File: src/rtl/load_value_predictor.sv
// Last-value load predictor: direct-mapped table of (valid, tag, value, conf) indexed by load PC,
// one outstanding prediction at a time. Optional counters behind LOAD_VALUE_PREDICTOR_STATS_EN.
module load_value_predictor #(
    parameter int ADDR_WIDTH  = 32,
    parameter int DATA_WIDTH  = 32,
    parameter int INDEX_BITS  = 6,
    parameter int CONF_BITS   = 2,
    parameter int CONF_THRESH = 2
) (
    input  logic                  clk,
    input  logic                  rst,
    input  logic                  req_valid,
    input  logic [ADDR_WIDTH-1:0] req_pc,
    output logic                  req_ready,
    output logic                  pred_valid,
    output logic [DATA_WIDTH-1:0] pred_value,
    output logic                  busy,
    input  logic                  resolve_valid,
    input  logic [DATA_WIDTH-1:0] resolve_data,
    input  logic                  flush,
    output logic                  confirm,
    output logic                  mispredict
`ifdef LOAD_VALUE_PREDICTOR_STATS_EN
    ,
    output logic [31:0]           stat_pred,
    output logic [31:0]           stat_correct,
    output logic [31:0]           stat_mispred
`endif
);

    localparam int ENTRIES = 1 << INDEX_BITS;
    localparam int TAG_W   = ADDR_WIDTH - INDEX_BITS - 2;
    localparam logic [CONF_BITS-1:0] CONF_MAX = '1;
    localparam logic [CONF_BITS-1:0] THRESH   = CONF_BITS'(CONF_THRESH);

    typedef enum logic {S_IDLE, S_WAIT} state_t;

    function automatic logic [CONF_BITS-1:0] sat_inc(input logic [CONF_BITS-1:0] c);
        return (c == CONF_MAX) ? c : c + 1'b1;
    endfunction

    state_t state;

    logic                  tbl_valid [ENTRIES];
    logic [TAG_W-1:0]      tbl_tag   [ENTRIES];
    logic [DATA_WIDTH-1:0] tbl_value [ENTRIES];
    logic [CONF_BITS-1:0]  tbl_conf  [ENTRIES];

    logic [INDEX_BITS-1:0] req_idx_p0;
    logic [TAG_W-1:0]      req_tag_p0;
    logic                  hit_p0;
    logic                  pred_p0;
    logic                  req_fire;
    logic                  resolve_fire;
    logic                  data_match;
    logic                  unused_pc_bits;

    logic [INDEX_BITS-1:0] idx_p1;
    logic [TAG_W-1:0]      tag_p1;
    logic [DATA_WIDTH-1:0] value_p1;
    logic [CONF_BITS-1:0]  conf_p1;
    logic                  hit_p1;
    logic                  pred_p1;

    assign req_idx_p0     = req_pc[INDEX_BITS+1:2];
    assign req_tag_p0     = req_pc[ADDR_WIDTH-1:INDEX_BITS+2];
    assign unused_pc_bits = ^req_pc[1:0];

    assign hit_p0   = tbl_valid[req_idx_p0] && (tbl_tag[req_idx_p0] == req_tag_p0);
    assign pred_p0  = hit_p0 && (tbl_conf[req_idx_p0] >= THRESH);

    assign req_ready = (state == S_IDLE);
    assign busy      = (state == S_WAIT);
    assign req_fire  = req_valid && req_ready;

    // flush wins over resolve; a reset in the same cycle also suppresses training
    assign resolve_fire = (state == S_WAIT) && resolve_valid && !flush && !rst;
    assign data_match   = (resolve_data == value_p1);

    // Stage p0 -> p1: control, pulses and FSM
    always_ff @(posedge clk) begin
        if (rst) begin
            state      <= S_IDLE;
            pred_valid <= 1'b0;
            pred_value <= '0;
            confirm    <= 1'b0;
            mispredict <= 1'b0;
            hit_p1     <= 1'b0;
            pred_p1    <= 1'b0;
        end else begin
            pred_valid <= 1'b0;
            pred_value <= '0;
            confirm    <= 1'b0;
            mispredict <= 1'b0;
            case (state)
                S_IDLE: begin
                    if (req_valid) begin
                        state      <= S_WAIT;
                        hit_p1     <= hit_p0;
                        pred_p1    <= pred_p0;
                        pred_valid <= pred_p0;
                        pred_value <= pred_p0 ? tbl_value[req_idx_p0] : '0;
                    end
                end
                S_WAIT: begin
                    if (flush) begin
                        state <= S_IDLE;
                    end else if (resolve_valid) begin
                        state      <= S_IDLE;
                        confirm    <= pred_p1 && data_match;
                        mispredict <= pred_p1 && !data_match;
                    end
                end
                default: state <= S_IDLE;
            endcase
        end
    end

    // Stage p0 -> p1: latched lookup address and entry snapshot
    always_ff @(posedge clk) begin
        if (req_fire) begin
            idx_p1   <= req_idx_p0;
            tag_p1   <= req_tag_p0;
            value_p1 <= tbl_value[req_idx_p0];
            conf_p1  <= tbl_conf[req_idx_p0];
        end
    end

    // Stage p1 -> table: training of valid/confidence
    always_ff @(posedge clk) begin
        if (rst) begin
            for (int i = 0; i < ENTRIES; i++) begin
                tbl_valid[i] <= 1'b0;
                tbl_conf[i]  <= '0;
            end
        end else if (resolve_fire) begin
            if (hit_p1 && data_match) begin
                tbl_conf[idx_p1] <= sat_inc(conf_p1);
            end else begin
                tbl_valid[idx_p1] <= 1'b1;
                tbl_conf[idx_p1]  <= '0;
            end
        end
    end

    // Value/tag only change on a miss or a value change; a miss evicts any aliasing entry
    always_ff @(posedge clk) begin
        if (resolve_fire && !(hit_p1 && data_match)) begin
            tbl_value[idx_p1] <= resolve_data;
            tbl_tag[idx_p1]   <= tag_p1;
        end
    end

`ifdef LOAD_VALUE_PREDICTOR_STATS_EN
`ifdef SIMULATION
    function automatic void stats_event(input string name);
        $display("%m stats_event %s", name);
    endfunction
`endif

    always_ff @(posedge clk) begin
        if (rst) begin
            stat_pred    <= '0;
            stat_correct <= '0;
            stat_mispred <= '0;
        end else begin
            if (pred_valid) stat_pred    <= stat_pred + 32'd1;
            if (confirm)    stat_correct <= stat_correct + 32'd1;
            if (mispredict) stat_mispred <= stat_mispred + 32'd1;
`ifdef SIMULATION
            if (pred_valid) stats_event("vp_pred");
            if (confirm)    stats_event("vp_correct");
            if (mispredict) stats_event("vp_mispred");
`endif
        end
    end
`endif

endmodule

File: config.mk
export PLATFORM = asap7
export DESIGN_NAME = load_value_predictor
export DESIGN_NICKNAME = d
export VERILOG_FILES = /design/src/rtl/load_value_predictor.sv
export SDC_FILE = /design/constraint.sdc
export NUM_CORES = 2
export LEC_CHECK = 0
export BUFFER_PORTS_ARGS = -buffer_cell BUFx2_ASAP7_75t_R
export CORE_ASPECT_RATIO = 1.2
export CORE_UTILIZATION = 60
export CORNER = TC
export DETAILED_ROUTE_END_ITERATION = 7
export PLACE_DENSITY = 0.82
export SLEW_MARGIN = 5
export SYNTH_ARGS = -nofsm -noshare
export SYNTH_HDL_FRONTEND = slang
export SYNTH_SLANG_ARGS = --single-unit
File: constraint.sdc
# times in ps, capacitances in fF
create_clock -name clk -period 520 [get_ports clk]
set_input_delay 26 -clock clk [delete_from_list [all_inputs] [get_ports clk]]
set_output_delay 26 -clock clk [all_outputs]
set_load 1 [all_outputs]
### Word level (Yosys, flattened, before mapping)

Memories as Yosys holds them, arrays and structs flattened.
Index checks and enable logic that the tools add are counted.

* $add $sub $neg: 1
* multipliers: 0
* divide/modulo/power cells: 0
* $lt $le $gt $ge: 1
* equal/unequal tests: 3
* shift operators: 0
* mux-type cells: 24
* bitwise logic cells: 5
* reductions and logical operators: 20

Operators by type and width (count)
* 32-bit equality test: 1
* 24-bit equality test: 1
* 1-bit two-way mux: 18
* 6-bit two-way mux: 2
* 1-bit logical AND: 10
* 4-bit OR reduction: 2
* 2-bit two-way mux: 3
* 1-bit logical NOT: 4
* 1-bit NOT: 4
* 3-bit OR reduction: 1
* 2-bit by 1-bit adder with 2-bit output (second input constant): 1
* 2-bit equality test (second input constant): 1
* 2-bit >= comparator (second input constant): 1
* 1-bit one-hot mux with 2 select lines: 1
* 2-bit AND reduction: 1
* 2-bit OR reduction: 1
* 1-bit OR: 1
* 1-bit OR reduction: 1

* register bits after elaboration: 102
* bits in latches: 0
* bits in writable memories: 3776
* memory bits (read-only): 0
* input port bits: 69
* output and inout bits: 37
* memories: 4

Memory list
* tbl_value: words 64, width 32, rd ports 1, clocked after memory_dff 0, write ports 1, line 46 `logic [DATA_WIDTH-1:0] tbl_value [ENTRIES];`
* tbl_tag: words 64, width 24, rd ports 1, clocked after memory_dff 0, write ports 1, line 45 `logic [TAG_W-1:0] tbl_tag [ENTRIES];`
* tbl_conf: words 64, width 2, rd ports 1, clocked after memory_dff 0, write ports 64, line 47 `logic [CONF_BITS-1:0] tbl_conf [ENTRIES];`
* tbl_valid: words 64, width 1, rd ports 1, clocked after memory_dff 0, write ports 64, line 44 `logic tbl_valid [ENTRIES];`

### Logic depth before layout (Yosys ltp)

* depth in word-level cells: 9
* mapped depth: 16
* mapped depth without buffers: 10

### Worst setup path after synthesis

Ideal clock, no wire load.

* kind: register to register
* start: register value_p1[2] (read register of tbl_value)
* end: memory tbl_tag[57][10] in the netlist's numbering
* arrival: 447.6 ps
* setup slack: 51.3 ps
* cell stages (with the launch flop): 13
* path buffers: 5
* clock period less this slack: 468.7 ps
* cells stage by stage: DFFHQNx1 > XNOR2x2 > OR4x1 > OR5x1 > OR4x1 > OR2x2 > BUFx2 > BUFx3 > BUFx2 > BUFx2 > AND2x2 > BUFx2 > AOI21x1

* word-level cells in the longest chain between the ends: 6

RTL lines
* from (decl): line 60 `logic [DATA_WIDTH-1:0] value_p1;`
* 32-bit equality test: line 78 `assign data_match = (resolve_data == value_p1);`
* 1-bit logical AND: line 148 `if (resolve_fire && !(hit_p1 && data_match)) begin`
* 1-bit logical NOT: line 148
* 1-bit logical AND: line 148
* 1-bit two-way mux: line 148
* 1-bit two-way mux (not written as such): line 150 `tbl_tag[idx_p1] <= tag_p1;`
* to (decl): line 45

No other way between the ends.

### Worst setup path in the final report

* start: register value_p1[31] (read register of tbl_value)
* end: memory tbl_tag[2][19] in the netlist's numbering

Same word-level chain as after synthesis.

==> flow_summary.json <==
{
  "worstMarginPinSlew_ps": 377,
  "rr_worst_depth": 10,
  "failed_checks": "slew limit, setup timing",
  "preCtsSetupSlack_ps": -67.5,
  "synth_nets": 20756,
  "p_per_area_mw_per_mm2": 6910,
  "synth_area_leader_cell": "DFFHQNx1",
  "clk_latency_ps": 141,
  "fin_hold_ws_ps": 25.4,
  "wl_per_cell_um": 3.51,
  "layout_setup_ws_ps": -30.4,
  "final_nets": 20491,
  "drv_slew": 101,
  "cts_tree": "built",
  "cp_data_arrival_time_ps": 675,
  "rr_endpoint": "tbl_tag[2][19]",
  "die-area_mm2": 0.00468,
  "drtIter0Drc": 5535,
  "drcViolationCount": 0,
  "io_buffers": 103,
  "reg2reg_from": "value_p1[31]",
  "vias": 195960,
  "clk_pin_slew_worst_paths_ps": 17,
  "endpoint": "tbl_tag[2][19]",
  "rsz0062_at_grt": "true",
  "synth_top_area_share_pct": 42.7,
  "power_leakage_nw": 2980,
  "synthCells": 20687,
  "irDropWorstVdd_uv": 4470,
  "cts.sinks": 3878,
  "setup_viol": 637,
  "synth_common_cells": "3878 x DFFHQNx1, 3251 x AO21x1, 1971 x BUFx2",
  "synth_seq_cells": 3878,
  "clockBufferDepth": 4,
  "wirelength_um": 75100,
  "fmax_mhz": 1820,
  "async_reset_ff_share_pct": 0,
  "fin_crit_sh_pct": 106,
  "grt_pass1_wl_um": 105000,
  "gp_congestion": 0.654,
  "coreArea_mm2": 0.00440,
  "numCtsBuffers": 196,
  "setup.worst_path.class": "flop to flop",
  "overflow": 0,
  "antenna_cells": 0,
  "ys_seq_area_share_pct": 42.7,
  "fin_cells": 21384,
  "htreeDepth": 4,
  "grt_max_degree": 148,
  "clock-skew-final_ps": 17.3,
  "ys_types": 49,
  "io_pins": 106,
  "status": "complete, but fails checks",
  "ant_nets": 0,
  "avgSynthCellArea_um2": 0.128,
  "hp-class": "primary input to flop",
  "viasPerCell": 9.16,
  "yosysMostFrequentCell": "DFFHQNx1",
  "cp.required_ps": 645,
  "syn-cell-area_mm2": 0.00265,
  "num_rows": 269,
  "die_h_um": 74.8,
  "dp_cells": 20628,
  "grt_pass1_vias": 167165,
  "end_kind": "flop",
  "hold_viol": 0,
  "root_buffer": "BUFx16f",
  "first_pass_iters": 6,
  "startpoint": "value_p1[31]",
  "hpwlAfterDp_um": 47600,
  "crit_path_max_fanout": 103,
  "dieWidth_um": 62.6,
  "initial_utilization_pct": 60.2,
  "relSlewSlack_pct": -18.0,
  "synth.area.top_cells": "DFFHQNx1 43%, AO21x1 11%, NAND2x1 6.2%, BUFx2 5.4%, AOI21x1 5.4%",
  "min_period_ps": 550,
  "maxCapViolations": 0,
  "area_delta_synth_final_pct": 6.19,
  "yosysWarnings": 1,
  "cp-start-kind": "flop",
  "worst-r2r-setup-slack_ps": -30,
  "ys.flop_type": "DFFHQNx1",
  "drive_above_1_share_pct": 29.7,
  "p_total_mw": 19.4,
  "grt_usage_pct": 18.3
}
## per-stage QoR
stage               area, µm²  util, %  setup TNS, ps
detailed placement       2660     60.4          -3324
finish                   2810     63.9          -4002
floorplan                2650        -              0
global placement         2660     60.4          -2879
global route             2810     63.9          -2017
CTS                      2790     63.5           -262
## layer usage
metal | part of all wire (%) | track usage [%] | wire length, µm
M5 | 4.1 | 4.63 | 3060
M3 | 49 | 38.0 | 36800
M7 | 0.10 | 0.140 | 75
M2 | 29 | 40.1 | 21700
M6 | 0.21 | 0.150 | 160
M4 | 18 | 6.36 | 13400
## what timing repair did
item                       4_1_cts  5_1_grt
setup endpoints to repair      535     2212
hold buffers                   333        0
pin swaps                        0       17
hold endpoints to repair      2051        0
setup buffers                    0       40
cloned                           1       30
## worst min path at each step
stage	depth (start not counted)	endpoint	slack [ps]	start
floorplan	1	tag_p1[21]	34	req_pc[29]
global placement	1	tbl_valid[62]	51	tbl_valid[62]
detailed placement	1	tbl_valid[45]	51	tbl_valid[45]
CTS	4	tbl_value[13][7]	0.09	resolve_data[7]
global route	4	tbl_value[13][7]	17	resolve_data[7]
finish	6	tbl_valid[14]	25	rst
## power by group
group,switching (mW),leakage (nW),total (mW),internal [mW]
Sequential,0.277,833,9.63,9.35
Clock,3.16,173,7.71,4.54
Combinational,1.15,1980,2.11,0.956
## layout make-up
class | count | area, µm²
sequential | 3878 | 1130
timing repair buffer | 1653 | 186
clock buffer | 324 | 106
inverter | 999 | 44.1
fill | 20691 | 1590
clock inverter | 27 | 3.72
multi-input combinational | 13694 | 1320
tap | 809 | 23.6
## state kept, by name, summed over array words and instances (netlist names)
register	flops
idx_p1	6
tbl_conf	128
tbl_tag	1536
value_p1	32
mispredict	1
conf_p1	2
pred_value	32
pred_valid	1
confirm	1
pred_p1	1
tbl_valid	64
tbl_value	2048
hit_p1	1
busy	1
tag_p1	24
## cells in the final DEF (no fill, tap or decap), types with 9 or more instances in the layout
cell type,count
AO33x2,27
BUFx24,208
AND3x2,27
BUFx16f,25
NAND2x1,1859
AND2x2,1432
BUFx12f,38
AO21x1,3251
BUFx6f,473
OR4x1,73
AND2x4,25
BUFx4f,52
DFFHQNx3,9
AOI21x1,1223
DFFHQNx1,3854
OR3x1,377
AND3x1,1155
OA221x2,25
AO221x1,55
INVx3,18
AOI211x1,69
OR2x2,238
OA211x2,1052
OA33x2,22
BUFx8,15
DFFHQNx2,15
BUFx3,609
INVx1,993
OA21x2,1146
NOR2x1,1250
OAI22x1,18
XNOR2x2,33
NAND3x1,9
AOI22x1,10
BUFx2,461
AO32x1,10
OAI21x1,215
NAND2x2,24
OA22x2,12
BUFx10,84
## worst max-delay path: stages, from the launching register on
cell,delay (ps)
DFFHQNx1,64
AO22x1,34
OR4x1,35
OR5x1,47
OR4x2,64
OR2x6,40
BUFx3,27
BUFx12f,29
NAND2x2,51
BUFx6f,35
AOI21x1,13
## kinds of logic (layout without fill, tap and decap cells)
| kind of cell | count (synthesis) | after routing | share of synthesized area, % |
|---|---|---|---|
| simple gates | 6497 | 6497 | 21.6 |
| xor+xnor | 35 | 35 | 0.213 |
| buf+inv | 3115 | 3003 | 7.67 |
| flops | 3878 | 3878 | 42.7 |
| compound gates | 7162 | 7162 | 27.8 |
No activity file was read; power rests on OpenSTA's default activity.
